==> config.mk <==
export PLATFORM = asap7
export DESIGN_NAME = bnn_seq_ctrl
export DESIGN_NICKNAME = d
export VERILOG_FILES = /design/src/rtl/bnn_pkg.sv /design/src/rtl/bnn_ctrl_csum.sv /design/src/rtl/bnn_seq_ctrl.sv
export SDC_FILE = /design/constraint.sdc
export NUM_CORES = 1
export LEC_CHECK = 0
export BUFFER_PORTS_ARGS = -buffer_cell BUFx2_ASAP7_75t_R
export CORE_AREA = 1.5 1.5 8.6 13.9
export CORNER = TC
export CTS_CLUSTER_SIZE = 30
export DETAILED_ROUTE_END_ITERATION = 16
export DIE_AREA = 0 0 10.1 15.4
export GPL_TIMING_DRIVEN = 0
export PLACE_DENSITY = 0.74
export SKIP_LAST_GASP = 1
export SLEW_MARGIN = 20
export SYNTH_ARGS = -nofsm -noshare
export SYNTH_HDL_FRONTEND = slang
export SYNTH_SLANG_ARGS = --single-unit
==> constraint.sdc <==
# times in ps, capacitances in fF
create_clock -name CLOCK_50 -period 260 [get_ports CLOCK_50]
set_input_delay 52 -clock CLOCK_50 [delete_from_list [all_inputs] [get_ports CLOCK_50]]
set_output_delay 52 -clock CLOCK_50 [all_outputs]
set_load 1 [all_outputs]
==> src/rtl/bnn_pkg.sv <==
// bnn_pkg: sequencer states and frame/byte constants shared by the BNN sequencer files
package bnn_pkg;
  typedef enum logic [2:0] {IDLE, LOAD, RUN, READY, READ} state_t;
  localparam int IN_BYTES = 61;
  localparam int OUT_BYTES = 10;
  localparam logic [7:0] BUSY_BYTE = 8'hFF;
  localparam logic [7:0] PAD_BYTE = 8'h00;
endpackage

==> src/rtl/bnn_ctrl_csum.sv <==
// bnn_ctrl_csum: modulo-256 accumulator; ports clk, rst_n (async), clr (sync), add strobe, din byte, sum value
module bnn_ctrl_csum (
  input  logic       clk,
  input  logic       rst_n,
  input  logic       clr,
  input  logic       add,
  input  logic [7:0] din,
  output logic [7:0] sum
);
  always_ff @(posedge clk or negedge rst_n)
    if (!rst_n) sum <= '0;
    else if (clr) sum <= '0;
    else if (add) sum <= sum + din;
endmodule

==> src/rtl/bnn_seq_ctrl.sv <==
// bnn_seq_ctrl: SPI-session sequencer for the BNN core (SPI byte side, input-buffer write, core start/done, result read, busy/error flags; option BNN_CTRL_CHKSUM_EN)
module bnn_seq_ctrl #(
  parameter int IN_BYTES  = 61,
  parameter int OUT_BYTES = 10,
  parameter int AW_IN     = 6,
  parameter int AW_OUT    = 4
) (
  input  logic              CLOCK_50,
  input  logic              iRSTn,
  input  logic              iCLR,
  input  logic              cs_active,
  input  logic              rx_valid,
  input  logic [7:0]        rx_byte,
  output logic [7:0]        tx_byte,
  output logic              tx_load,
  output logic              buf_we,
  output logic [AW_IN-1:0]  buf_addr,
  output logic [7:0]        buf_wdata,
  output logic              core_start,
  input  logic              core_done,
  output logic [AW_OUT-1:0] res_addr,
  input  logic [7:0]        res_rdata,
  output logic              busy,
  output logic              err_short,
  output logic              err_over
);
  import bnn_pkg::*;
  localparam logic [AW_IN:0] IN_N = IN_BYTES[AW_IN:0];
  localparam logic [AW_OUT:0] OUT_N = OUT_BYTES[AW_OUT:0];
  typedef struct packed {
    logic              cs_q;
    logic              poll;
    logic [AW_IN:0]    cnt;
    logic [AW_OUT:0]   idx;
    logic              p1;
    logic              p2;
    logic [AW_OUT:0]   k1;
    logic [AW_OUT:0]   k2;
    logic              buf_we;
    logic [AW_IN-1:0]  buf_addr;
    logic [7:0]        buf_wdata;
    logic              core_start;
    logic [AW_OUT-1:0] res_addr;
    logic              tx_load;
    logic [7:0]        tx_byte;
    logic              err_short;
    logic              err_over;
  } regs_t;
  state_t state, state_n;
  regs_t r, n;
  logic open_e, close_e, fetch, bsy;
  logic [AW_IN:0] cnt_n;
  logic [AW_OUT:0] idx_n;
  logic [7:0] csum;
  assign open_e = cs_active & ~r.cs_q;
  assign close_e = ~cs_active & r.cs_q;
`ifdef BNN_CTRL_CHKSUM_EN
  localparam logic [AW_OUT:0] OUT_END = OUT_N + 1'b1;
  bnn_ctrl_csum u_csum (
    .clk   (CLOCK_50),
    .rst_n (iRSTn),
    .clr   (!iCLR || (state == READY && open_e)),
    .add   (r.p2 && r.k2 < OUT_N),
    .din   (res_rdata),
    .sum   (csum)
  );
`else
  localparam logic [AW_OUT:0] OUT_END = OUT_N;
  assign csum = PAD_BYTE;
`endif
  always_comb begin
    cnt_n = (state == LOAD && rx_valid && r.cnt <= IN_N) ? r.cnt + 1'b1 : r.cnt;
    idx_n = (state == READ && rx_valid && r.idx <= OUT_N) ? r.idx + 1'b1 : r.idx;
    state_n = state;
    case (state)
      IDLE:    state_n = open_e ? LOAD : IDLE;
      LOAD:    state_n = !close_e ? LOAD : cnt_n >= IN_N ? RUN : IDLE;
      RUN:     state_n = core_done ? READY : RUN;
      READY:   state_n = open_e ? READ : READY;
      READ:    state_n = !close_e ? READ : idx_n >= OUT_END ? IDLE : READY;
      default: state_n = IDLE;
    endcase
  end
  always_comb begin
    n = r;
    fetch = (state == READY && open_e) || (state == READ && rx_valid && !close_e);
    bsy = (state == RUN && open_e) || (r.poll && rx_valid);
    n.cs_q = cs_active;
    n.poll = (state == RUN && open_e) ? 1'b1 : close_e ? 1'b0 : r.poll;
    n.cnt = state == IDLE ? '0 : cnt_n;
    n.idx = state == READY ? '0 : idx_n;
    n.buf_we = state == LOAD && rx_valid && r.cnt < IN_N;
    n.buf_addr = n.buf_we ? r.cnt[AW_IN-1:0] : r.buf_addr;
    n.buf_wdata = n.buf_we ? rx_byte : r.buf_wdata;
    n.err_over = r.err_over || (state == LOAD && rx_valid && r.cnt >= IN_N);
    n.err_short = r.err_short || (state == LOAD && close_e && cnt_n < IN_N);
    n.core_start = state == LOAD && close_e && cnt_n >= IN_N;
    n.p1 = fetch;
    n.p2 = r.p1;
    n.k1 = fetch ? idx_n : r.k1;
    n.k2 = r.k1;
    n.res_addr = (fetch && idx_n < OUT_N) ? idx_n[AW_OUT-1:0] : r.res_addr;
    n.tx_load = bsy || r.p2;
    n.tx_byte = bsy ? BUSY_BYTE : !r.p2 ? r.tx_byte : r.k2 < OUT_N ? res_rdata : r.k2 == OUT_N ? csum : PAD_BYTE;
  end
  always_ff @(posedge CLOCK_50 or negedge iRSTn)
    if (!iRSTn) state <= IDLE;
    else state <= iCLR ? state_n : IDLE;
  always_ff @(posedge CLOCK_50 or negedge iRSTn)
    if (!iRSTn) r <= '0;
    else r <= iCLR ? n : '0;
  assign tx_byte = r.tx_byte;
  assign tx_load = r.tx_load;
  assign buf_we = r.buf_we;
  assign buf_addr = r.buf_addr;
  assign buf_wdata = r.buf_wdata;
  assign core_start = r.core_start;
  assign res_addr = r.res_addr;
  assign err_short = r.err_short;
  assign err_over = r.err_over;
  assign busy = state == RUN;
endmodule

Word level (Yosys, flattened, before mapping)
Index checks and enable logic that the tools add are counted.
- register bits: 60
- logic and storage cells: 86
- output and inout bits: 32
- input bits: 22
- mux-type cells: 23
- reduce and logical (&&, ||, !) cells: 21
- add/subtract/negate cells: 2
- bitwise operators: 4
- equal/unequal tests: 9
- magnitude comparators: 9
- operators by type and width (cell ; number):
    2-to-1 mux 57 bit ; 1
    2-to-1 mux 8 bit ; 4
    2-to-1 mux 5 bit ; 3
    case mux 3 bit (5 select lines) ; 1
    greater-or-equal comparator 7 x 6 -> 1 bit, second input constant ; 2
    logical AND 1 bit ; 14
    less-than comparator 7 x 6 -> 1 bit, second input constant ; 2
    2-to-1 mux 7 bit ; 2
    less-than comparator 5 x 4 -> 1 bit, second input constant ; 2
    2-to-1 mux 3 bit ; 3
    adder 7 x 1 -> 7 bit, second input constant ; 1
    <= comparator 7 x 6 -> 1 bit, second input constant ; 1
    == test 3 x 2 -> 1 bit, second input constant ; 2
    2-to-1 mux 2 bit ; 3
    2-to-1 mux 6 bit ; 1
    inequality test 2 x 1 -> 1 bit, second input constant ; 3
    inequality test 3 x 1 -> 1 bit, second input constant ; 2
    adder 5 x 1 -> 5 bit, second input constant ; 1
    greater-or-equal comparator 5 x 4 -> 1 bit, second input constant ; 1
    <= comparator 5 x 4 -> 1 bit, second input constant ; 1
    logical OR 1 bit ; 5
    2-to-1 mux 1 bit ; 4
    2-to-1 mux 4 bit ; 1
    == test 3 x 1 -> 1 bit, second input constant ; 1
    5 further kinds ; 7

Logic depth before layout (Yosys ltp)
Gate-level depths: netlist of the first run.
- depth in word-level cells: 9
- depth in mapped cells: 7
- gate-level depth less buffers: 5

Worst setup path after synthesis of the first run
No wires, ideal clock.
- path kind: flip-flop to flip-flop
- from: register r[52] in the netlist's numbering
- to: register r (netlist bit buf_wdata[5])
- required time: 241.2 ps
- path buffers: 2
- clock period less this slack: 260.2 ps
- setup slack: -0.2 ps
- setup time: 18.8 ps
- arrival: 241.4 ps
- stages on the path, launching flop included: 8
- cells stage by stage: DFFASRHQNx1 > OR4x1 > AO21x1 > AND3x2 > BUFx6f > BUFx12f > NOR2x1 > OA21x2
- cells in the longest elaborated chain, start to end: 3
- ends and longest elaborated chain (item ; line ; source):
    start: declaration ; bnn_seq_ctrl.sv:50 ; regs_t r, n;
    start signal: assignment ; bnn_seq_ctrl.sv:111 ; else r <= iCLR ? n : '0;
    less-than comparator 7 x 6 -> 1 bit ; bnn_seq_ctrl.sv:92 ; n.buf_we = state == LOAD && rx_valid && r.cnt < IN_N;
    logical AND 1 bit ; bnn_seq_ctrl.sv:92 ;
    inequality test 2 x 1 -> 1 bit (no source line) ; - ;
No other way between the ends.
A chain may end at the register's enable or synchronous reset.

Worst setup path in the final report of the first run
- from: register state[0]
- to: register r (netlist bit buf_wdata[0])
- cells in the longest elaborated chain, start to end: 4
- ends and longest elaborated chain (item ; line ; source):
    start: declaration ; bnn_seq_ctrl.sv:49 ; state_t state, state_n;
    start signal: assignment ; bnn_seq_ctrl.sv:108 ; else state <= iCLR ? state_n : IDLE;
    == test 3 x 1 -> 1 bit ; bnn_seq_ctrl.sv:92 ;
    logical AND 1 bit (2 in series) ; bnn_seq_ctrl.sv:92 ;
    inequality test 2 x 1 -> 1 bit (no source line) ; - ;
No other way between the ends.

==> results of run 1 <==
==> metal layers <==
layer	GRT usage	part of all wire	up-vias
M7	0	0	-
M3	0.1388	0.54	147
M4	0.02562	0.079	46
M5	0.03479	0.054	0
M1	-	-	1191
M2	0.1229	0.32	1675
M6	0	0	0
==> kinds of logic after synthesis <==
kind of cell             count (synthesis)
AO/OA/AOI/OAI                           72
other                                    1
XOR/XNOR                                 4
AND/OR/NAND/NOR                         82
flip-flops                              58
adder cells (fa/ha/maj)                  1
buffers and inverters                   83
==> registers in the layout (all words and copies together) (netlist names), 3 cells and up <==
| name | flops |
|---|---|
| res_addr | 4 |
| buf_wdata | 8 |
| state | 3 |
| buf_addr | 6 |
| n | 5 |
| r | 19 |
| tx_byte | 8 |
==> final cells by class <==
cell class	count	area (um^2)
tap	90	2.624
clock buffer	14	1.808
multi-input combinational	159	16.36
buffer	35	2.901
fill	474	29.01
timing repair buffer	77	6.474
tie	58	2.537
sequential	58	21.99
clock inverter	2	0.1604
inverter	47	2.085
==> worst max-delay path: stages, from the launching register on <==
cell and delay, ps:
DFFASRHQNx1 76, BUFx3 29, INVx2 8, AND4x2 39, AND3x4 33, BUFx6f 21
BUFx6f 19, OA211x2 25
==> synthesized netlist by cell type (all sizes together) <==
library cell,count,area (um^2)
BUF,36,3.047
XNOR2,2,0.3208
OA211,11,1.283
AND3,19,1.677
AOI21,5,0.5832
TIEHI,1,0.04374
XOR2,2,0.3208
OR4,2,0.2041
DFFASRHQN,58,21.99
AO22,9,1.181
INV,47,2.085
OAI22,1,0.1458
MAJ,1,0.1312
OR3,5,0.4374
AO31,1,0.2333
AO21,15,1.356
NOR2,17,1.545
NOR3,1,0.1604
AND2,19,1.662
AO221,1,0.1458
AOI22,1,0.1458
OR5,2,0.2333
NAND2,13,1.137
OR2,1,0.08748
AND4,3,0.3208
OAI21,3,0.3499
OA21,25,2.552
==> power breakdown <==
part           leakage, nW  switching (mW)  internal (mW)
Clock                 2.55          0.0967          0.133
Combinational         36.6          0.0323         0.0266
Sequential            8.25         0.00265          0.152
Total                 47.4           0.132          0.311
==> path summary, 6_finish.rpt <==
check | from | endpoint | cells after the start
hold / removal | iRSTn | buf_wdata[0] | 3
max in group asynchronous | iRSTn | r[56] | 5
min in group CLOCK_50 | cs_active | r[56] | 2
setup reg to reg | state[0] | buf_wdata[0] | 7
hold reg to reg | n[41] | r[41] | 1
setup / recovery | state[0] | buf_wdata[0] | 7
==> metrics by stage <==
| step | TNS [ps] | std cells | cell area [um^2] |
|---|---|---|---|
| finish | -167.9 | 540 | 56.93 |
| global route | -350.7 | 540 | 56.93 |
| CTS | -45.86 | 528 | 55.39 |
| detailed placement | -248.6 | 500 | 52.28 |
| global placement | -202.3 | 500 | 52.28 |
| floorplan | 0 | 358 | 45.87 |
==> timing repair <==
item | CTS | global route
pin swaps | 7 | 5
gates resized for setup | 5 | 3
endpoints found under the setup margin | 36 | 24
endpoints found under the hold margin | 0 | 9
hold buffers | 0 | 3
cloned | 1 | 1
setup buffers | 12 | 6
==> out/qor.yml, run 1 <==
leakage_nw: 47.41
max_freq_ghz: 3.687
gp_congestion: 0.5352
port_buffers: 52
yosysSeqAreaShare: 0.5069
clockRootBuffer: "BUFx4"
hold-worst-slack_ps: 15.98
clock-sinks: 58
cp.arrival_ps: 316
cellPowerDensity_nw_per_um2: 7783
setup_slack_ps: -11.21
setup_viol: 25
m4WireLength_um: 64
grt_first_pass_wirelength_um: 1311
clock_latency_ps: 62
min_period_ps: 271.2
hp-class: "in2async"
cts-htree-levels: 3
cp-start-kind: "flop"
grt_max_degree: 59
clk_path_buf_depth: 2
overflow: 0
synth_xor_area_frac: 0.01479
wire_per_inst_um: 1.507
final_cell_mix: "BUFx2, DFFASRHQNx1, TIEHIx1"
synth_area_um2: 43.38
cp_data_required_time_ps: 304
synth_warnings: 1
chipWidth_um: 10.10
rsz0062_at_grt: "yes"
max-slew-margin-rel: 0.8005
grt_usage: 0.06609
cts.clk_slew.worst_paths_ps: 20
synthAdderAreaFrac: 0.003025
final-hold-violation-count: 0
dr_total_vias: 3059
avgSynthCellArea_um2: 0.1441
wl_m3_um: 443
path_max_fanout: 6
cts_tree: "done"
fin_skew_ps: 3.790
layout_commonest_cell: "BUFx2"
dieArea_um2: 155.5
start_util: 0.5047
cp-end-kind: "flop"
viasPerCell: 5.665
ys_types: 35
cap_viol_max_count: 0
min_period_over_period: 1.043
drive_above_1_share: 0.4467
slew_violations: 0
ys_ff_latch: 58
drc: 0
synth_comb_area_leader: "compound AO/OA/AOI/OAI gates"
post-place-ws_ps: -14.21
cts_buffers: 9
dieHeight_um: 15.40
boundaryPins: 54
violations: "setup timing"
wirelength_um: 814
finalPower_mw: 0.4431
m2Wirelength_um: 261
synth_compound_area_frac: 0.1839
final_util: 0.6624
dr.pass1.iters: 3
regToRegSetupSlack_ps: -11
synth_cells: 301
grt_pass1_vias: 2864
coreArea_um2: 85.95
drtIter0Drc: 59
tightest_slew_ps: 63.83
fin_nets: 467
fp-row-count: 45
diodes: 0
synth-simple-area-share: 0.1721
dp_hpwl_um: 593.7
status: "complete, but fails checks"
crit_type: "reg2reg"
vdd_drop_max_uv: 2382
ant_nets: 0
synthToLayoutAreaGrowth_pct: 31.26
(Power assumes the default switching activity.)
==> run 2, diff against run 1 <==
Settings changed: CAP_MARGIN set to 20, RECOVER_POWER set to 100.
==> run 2 against run 1 <==
Compared with the run above:
- the run still ends with setup timing unresolved
- sequential share of layout area increased by 0.34 points
- non-clock buffer count unchanged
- sequential cell count unchanged
- clock skew increased by 0.12 ps
- global-route usage unchanged
- worst setup slack got worse by 1.2 ps
- sequential power about the same
- hold slack got worse by 2.3 ps
- register-to-register slack about the same
- via count decreased by 0.82%
==> out/qor.yml, run 2 (same netlist as run 1, synthesis figures left out) <==
dp_hpwl_um: 593.7  # unchanged
setup_slack_ps: -12.38  # was -11.21 ps
leakage_nw: 46.52  # was 47.41 nW
cellPowerDensity_nw_per_um2: 7810  # was 7783 nW/um^2
wl_m3_um: 440  # was 443 um
finalPower_mw: 0.4408  # was 0.4431 mW
port_buffers: 52  # unchanged
clock_latency_ps: 62  # about the same
boundaryPins: 54  # unchanged
cts.clk_slew.worst_paths_ps: 20  # about the same
fin_nets: 467  # unchanged
max_freq_ghz: 3.671  # was 3.687 GHz
grt_pass1_vias: 2864  # unchanged
cp.arrival_ps: 317  # was 316 ps
cap_viol_max_count: 0  # unchanged
clk_path_buf_depth: 2  # unchanged
coreArea_um2: 85.95  # unchanged
num-fill-cells: 474  # unchanged
fin_tns_setup_ps: -187.2  # was -167.9 ps
post-place-ws_ps: -14.21  # unchanged
synthToLayoutAreaGrowth_pct: 30.12  # was 31.26%
grt_usage: 0.06609  # unchanged
rsz0062_at_grt: "yes"  # unchanged
regMostFlops: "r"  # unchanged
crit_type: "reg2reg"  # unchanged
clock-sinks: 58  # unchanged
final_cell_mix: "BUFx2, DFFASRHQNx1, TIEHIx1"  # unchanged
dr_total_vias: 3034  # was 3059
cts-htree-levels: 3  # unchanged
dr.pass1.iters: 4  # was 3
chipWidth_um: 10.10  # unchanged
ant_nets: 0  # unchanged
overflow: 0  # unchanged
slew_violations: 0  # unchanged
drc: 0  # unchanged
m2Wirelength_um: 259  # was 261 um
cts_buffers: 9  # unchanged
cts_tree: "done"  # unchanged
vdd_drop_max_uv: 2358  # was 2382 uV
fp-row-count: 45  # unchanged
dieArea_um2: 155.5  # unchanged
min_period_ps: 272.4  # was 271.2 ps
gp_congestion: 0.5352  # unchanged
layout_commonest_cell: "BUFx2"  # unchanged
max-slew-margin-rel: 0.6586  # was 0.8005
fin_skew_ps: 3.909  # was 3.790 ps
drive_above_1_share: 0.4467  # unchanged
tightest_slew_ps: 109.2  # was 63.83 ps
wirelength_um: 813  # was 814 um
diodes: 0  # unchanged
clockRootBuffer: "BUFx4"  # unchanged
min_period_over_period: 1.048  # was 1.043
wire_per_inst_um: 1.506  # was 1.507 um
grt_first_pass_wirelength_um: 1311  # unchanged
cp-end-kind: "flop"  # unchanged
drtIter0Drc: 67  # was 59
status: "complete, but fails checks"  # unchanged
largest_register_ffs: 19  # unchanged
cp_data_required_time_ps: 305  # was 304 ps
grt_max_degree: 59  # unchanged
hold-worst-slack_ps: 13.72  # was 15.98 ps
final-hold-violation-count: 0  # unchanged
m4WireLength_um: 69  # was 64 um
cp-start-kind: "flop"  # unchanged
start_util: 0.5047  # unchanged
violations: "setup timing"  # unchanged
dieHeight_um: 15.40  # unchanged
path_max_fanout: 6  # unchanged
viasPerCell: 5.619  # was 5.665
r2r_cells: 7  # unchanged
setup_viol: 24  # was 25
hp-class: "in2async"  # unchanged
## run 2: cell types whose count changed in the layout (fill, tap and decap cells not counted)
cell     before  now
BUFx16f       2    0
BUFx2        86   88
## run 2: timing repair
action | CTS | global route
endpoints found under the setup margin | 36 | 24
hold buffers | 0 | 3
resized for setup | 5 | 3
setup buffers | 12 | 6
pin swaps | 7 | 5
hold endpoints to repair | 0 | 9
gates cloned | 1 | 1
## run 2: final timing paths
| kind | from | to | slack [ps] |
|---|---|---|---|
| worst max-delay path | state[0] | buf_wdata[0] | -12 |
| worst min-delay path | iRSTn | buf_wdata[0] | 14 |
| worst max register to register | state[0] | buf_wdata[0] | -12 |
| worst min register to register | n[41] | r[41] | 50 |
| max in group asynchronous | iRSTn | r[56] | 80 |
| min in group CLOCK_50 | cs_active | r[56] | 18 |
## run 2: metal layers
layer	share of wire	track usage	up-vias
M1	-	-	1191
M4	0.085	0.02562	46
M7	0	0	-
M5	0.054	0.03479	0
M6	0	0	0
M2	0.32	0.1229	1638
M3	0.54	0.1388	159
## run 2: final cells by class
cell class / instances / area (um^2) / area share
flip-flops and latches: 58 / 21.99 / 0.3896
multi-input cells: 159 / 16.36 / 0.2898
repair buffers: 77 / 5.978 / 0.1059
plain buffers: 35 / 2.901 / 0.05141
well taps: 90 / 2.624 / 0.04650
tie cells: 58 / 2.537 / 0.04495
inverters: 47 / 2.085 / 0.03694
clock buffers: 14 / 1.808 / 0.03203
clock inverters: 2 / 0.1604 / 0.002842
## run 2: per-stage QoR
stage               instances    util  cell area, um^2
finish                    540  0.6567            56.44
global route              540  0.6567            56.44
CTS                       528  0.6444            55.39
detailed placement        500  0.6083            52.28
global placement          500  0.6083            52.28
floorplan                 358       -            45.87
## run 2: worst max-delay path, cell delays in order (launching register included)
cell and delay [ps]:
DFFASRHQNx1 77, BUFx3 30, INVx2 8, AND4x2 40, AND3x4 33, BUFx6f 21, BUFx6f 19, OA211x2 25
## run 2: where the power goes
part           switching (mW)  internal [mW]  total, mW
logic                  0.0320         0.0243     0.0563
registers             0.00265          0.152      0.155
clock network          0.0970          0.133      0.230
==> run 3, diff against run 2 <==
Settings changed: CORE_AREA 1.5 1.5 8.6 13.9 to 1.5 1.5 8.5 13.8, CTS_BUF_LIST set to BUFx4_ASAP7_75t_R, DIE_AREA 0 0 10.1 15.4 to 0 0 10 15.3, PLACE_DENSITY 0.74 to 0.75.
==> run 3 against run 2 <==
Compared with the run above:
- the flow still finishes with violations (setup timing)
- register-to-register slack improved by 8 ps
- die area decreased by 1.6%
- power decreased by 14%
- first-iteration DRC count decreased by 13%
- clock power decreased by 27%
- critical endpoint is now busy
- highest routed layer unchanged
==> out/qor.yml, run 3 (same netlist as run 1, synthesis figures left out) <==
port_buffers: 52  # unchanged
regToRegSetupSlack_ps: -4  # was -12 ps
slew_violations: 0  # unchanged
seqPwrFrac: 0.406  # was 0.351
min_period_over_period: 1.019  # was 1.048
largest_register_ffs: 19  # unchanged
dieArea_um2: 153.0  # was 155.5 um^2
cts-htree-levels: 3  # unchanged
path_cells: "INVx1, AND3x2, BUFx3"  # was BUFx3, INVx2, AND4x2, AND3x4, BUFx6f, BUFx6f, OA211x2
max-slew-margin-rel: 0.6499  # was 0.6586
min_period_ps: 264.9  # was 272.4 ps
fin_tns_setup_ps: -46.36  # was -187.2 ps
violations: "setup timing"  # unchanged
tightest_slew_ps: 112.0  # was 109.2 ps
setup_viol: 19  # was 24
max_stage_delay_ps: 73  # was 77 ps
grt_pass1_vias: 2904  # was 2864
clock-sinks: 58  # unchanged
cap_viol_max_count: 0  # unchanged
pwr-share-comb: 0.153  # was 0.128
grt_usage: 0.06635  # was 0.06609
clkPwrFrac: 0.441  # was 0.521
setup_slack_ps: -4.915  # was -12.38 ps
final_util: 0.6689  # was 0.6567
wirelength_um: 829  # was 813 um
vdd_drop_max_uv: 1878  # was 2358 uV
grtUsagem2: 0.1230  # was 0.1229
drc: 0  # unchanged
use_m3: 0.1435  # was 0.1388
coreArea_um2: 84.64  # was 85.95 um^2
cp-start-kind: "flop"  # unchanged
dp_hpwl_um: 602.4  # was 593.7 um
drive_above_1_share: 0.4571  # was 0.4467
grt_first_pass_wirelength_um: 1285  # was 1311 um
ant_nets: 0  # unchanged
num-fill-cells: 487  # was 474
max_freq_ghz: 3.775  # was 3.671 GHz
clock_latency_ps: 61  # was 62 ps
r2r_end: "buf_wdata[0]"  # unchanged
regMostFlops: "r"  # unchanged
fp-row-count: 45  # unchanged
grt_max_degree: 59  # unchanged
clk_path_buf_depth: 2  # unchanged
clockRootBuffer: "BUFx4"  # unchanged
wire_per_inst_um: 1.521  # was 1.506 um
busiest_layer: "M3"  # unchanged
diodes: 0  # unchanged
rsz0062_at_grt: "yes"  # unchanged
final-hold-violation-count: 0  # unchanged
layout_commonest_cell: "BUFx2"  # unchanged
drtIter0Drc: 58  # was 67
cp_data_required_time_ps: 208  # was 305 ps
dr.pass1.iters: 4  # unchanged
chipWidth_um: 10  # was 10.10 um
cts_tree: "done"  # unchanged
overflow: 0  # unchanged
r2r_cells: 7  # unchanged
rr_startpoint: "state[0]"  # unchanged
leakage_nw: 46.92  # was 46.52 nW
cts.clk_slew.worst_paths_ps: 20  # about the same
synthToLayoutAreaGrowth_pct: 30.52  # was 30.12%
cp.arrival_ps: 213  # was 317 ps
hp-class: "in2async"  # unchanged
dr_total_vias: 3073  # was 3034
cts_buffers: 9  # unchanged
crit_slowest_cell: "DFFASRHQNx1"  # unchanged
boundaryPins: 54  # unchanged
fin_nets: 472  # was 467
path_max_fanout: 4  # was 6
fin_skew_ps: 3.577  # was 3.909 ps
dieHeight_um: 15.30  # was 15.40 um
viasPerCell: 5.639  # was 5.619
crit_type: "reg2out"  # was reg2reg
cellPowerDensity_nw_per_um2: 6711  # was 7810 nW/um^2
start_util: 0.5125  # was 0.5047
internal_power_mw: 0.2469  # was 0.3092 mW
final_cell_mix: "BUFx2, DFFASRHQNx1, TIEHIx1"  # unchanged
gp_congestion: 0.5137  # was 0.5352
switching_share: 0.3499  # was 0.2986
status: "complete, but fails checks"  # unchanged
cp-end-kind: "output pin"  # was flop
grtUsagem4: 0.02238  # was 0.02562
p_sw_mw: 0.1329  # was 0.1316 mW
run 3: cell count changes in the layout (fill, tap and decap cells not counted), sizes merged:
cell  before  now
INV       49   54
run 3: power by group through the flow:
| stage | sequential, mW | clock, mW | combinational (mW) |
|---|---|---|---|
| 2_1_floorplan | 0.159 | 0 | 0.0335 |
| 6_report | 0.154 | 0.167 | 0.0583 |
| 5_1_grt | 0.154 | 0.177 | 0.0618 |
| 3_5_place_dp | 0.159 | 0 | 0.0510 |
| 3_3_place_gp | 0.159 | 0 | 0.0505 |
| 4_1_cts | 0.155 | 0.170 | 0.0530 |
run 3: stage by stage:
stage	cell area [um^2]	total power [mW]	hold slack (ps)	worst slack, ps	instances
final	56.61	0.3799	12.27	-4.915	545
after global routing	56.61	0.3935	10.07	-12.86	545
after CTS	55.01	0.3780	16.27	-14.62	531
after detailed placement	52.28	0.2104	50.55	-16.25	500
after global placement	52.28	0.2098	49.69	-12.65	500
after floorplan	45.87	0.1925	30.84	0.9059	358
run 3: what timing repair did:
item	4_1_cts	5_1_grt
gates resized for setup	4	13
hold buffers	0	3
setup buffers	14	9
hold endpoints to repair	0	8
cloned	1	1
setup endpoints to repair	36	26
pin swaps	10	11
run 3: how the worst max path moves through the flow:
| stage | from | endpoint |
|---|---|---|
| global route | state[1] | busy |
| finish | state[1] | busy |
| global placement | state[0] | r[44] |
| CTS | state[1] | busy |
| detailed placement | state[0] | r[44] |
| floorplan | state[0] | buf_addr[0] |
run 3: layer usage:
layer  vias up  part of all wire  wire length, um
M7           -                 0                0
M4          43             0.063               52
M5           0             0.052               43
M2        1689              0.34              280
M1        1201                 -                -
M6           0                 0                0
M3         140              0.55              453
run 3: cell type report:
cell class | count | area (um^2) | share of cell area
timing repair buffer | 82 | 6.430 | 0.1136
tie | 58 | 2.537 | 0.04481
inverter | 47 | 2.070 | 0.03657
clock buffer | 9 | 0.9185 | 0.01622
buffer | 35 | 2.901 | 0.05125
multi-input combinational | 159 | 16.69 | 0.2949
sequential | 58 | 21.99 | 0.3884
tap | 90 | 2.624 | 0.04636
clock inverter | 7 | 0.4520 | 0.007984
run 3: worst max-delay path, delay by kind of cell, from the launching register on:
family                 cells  cell delay [ps]
buffers and inverters      2               43
flip-flops                 1               73
AND/OR/NAND/NOR            1               35
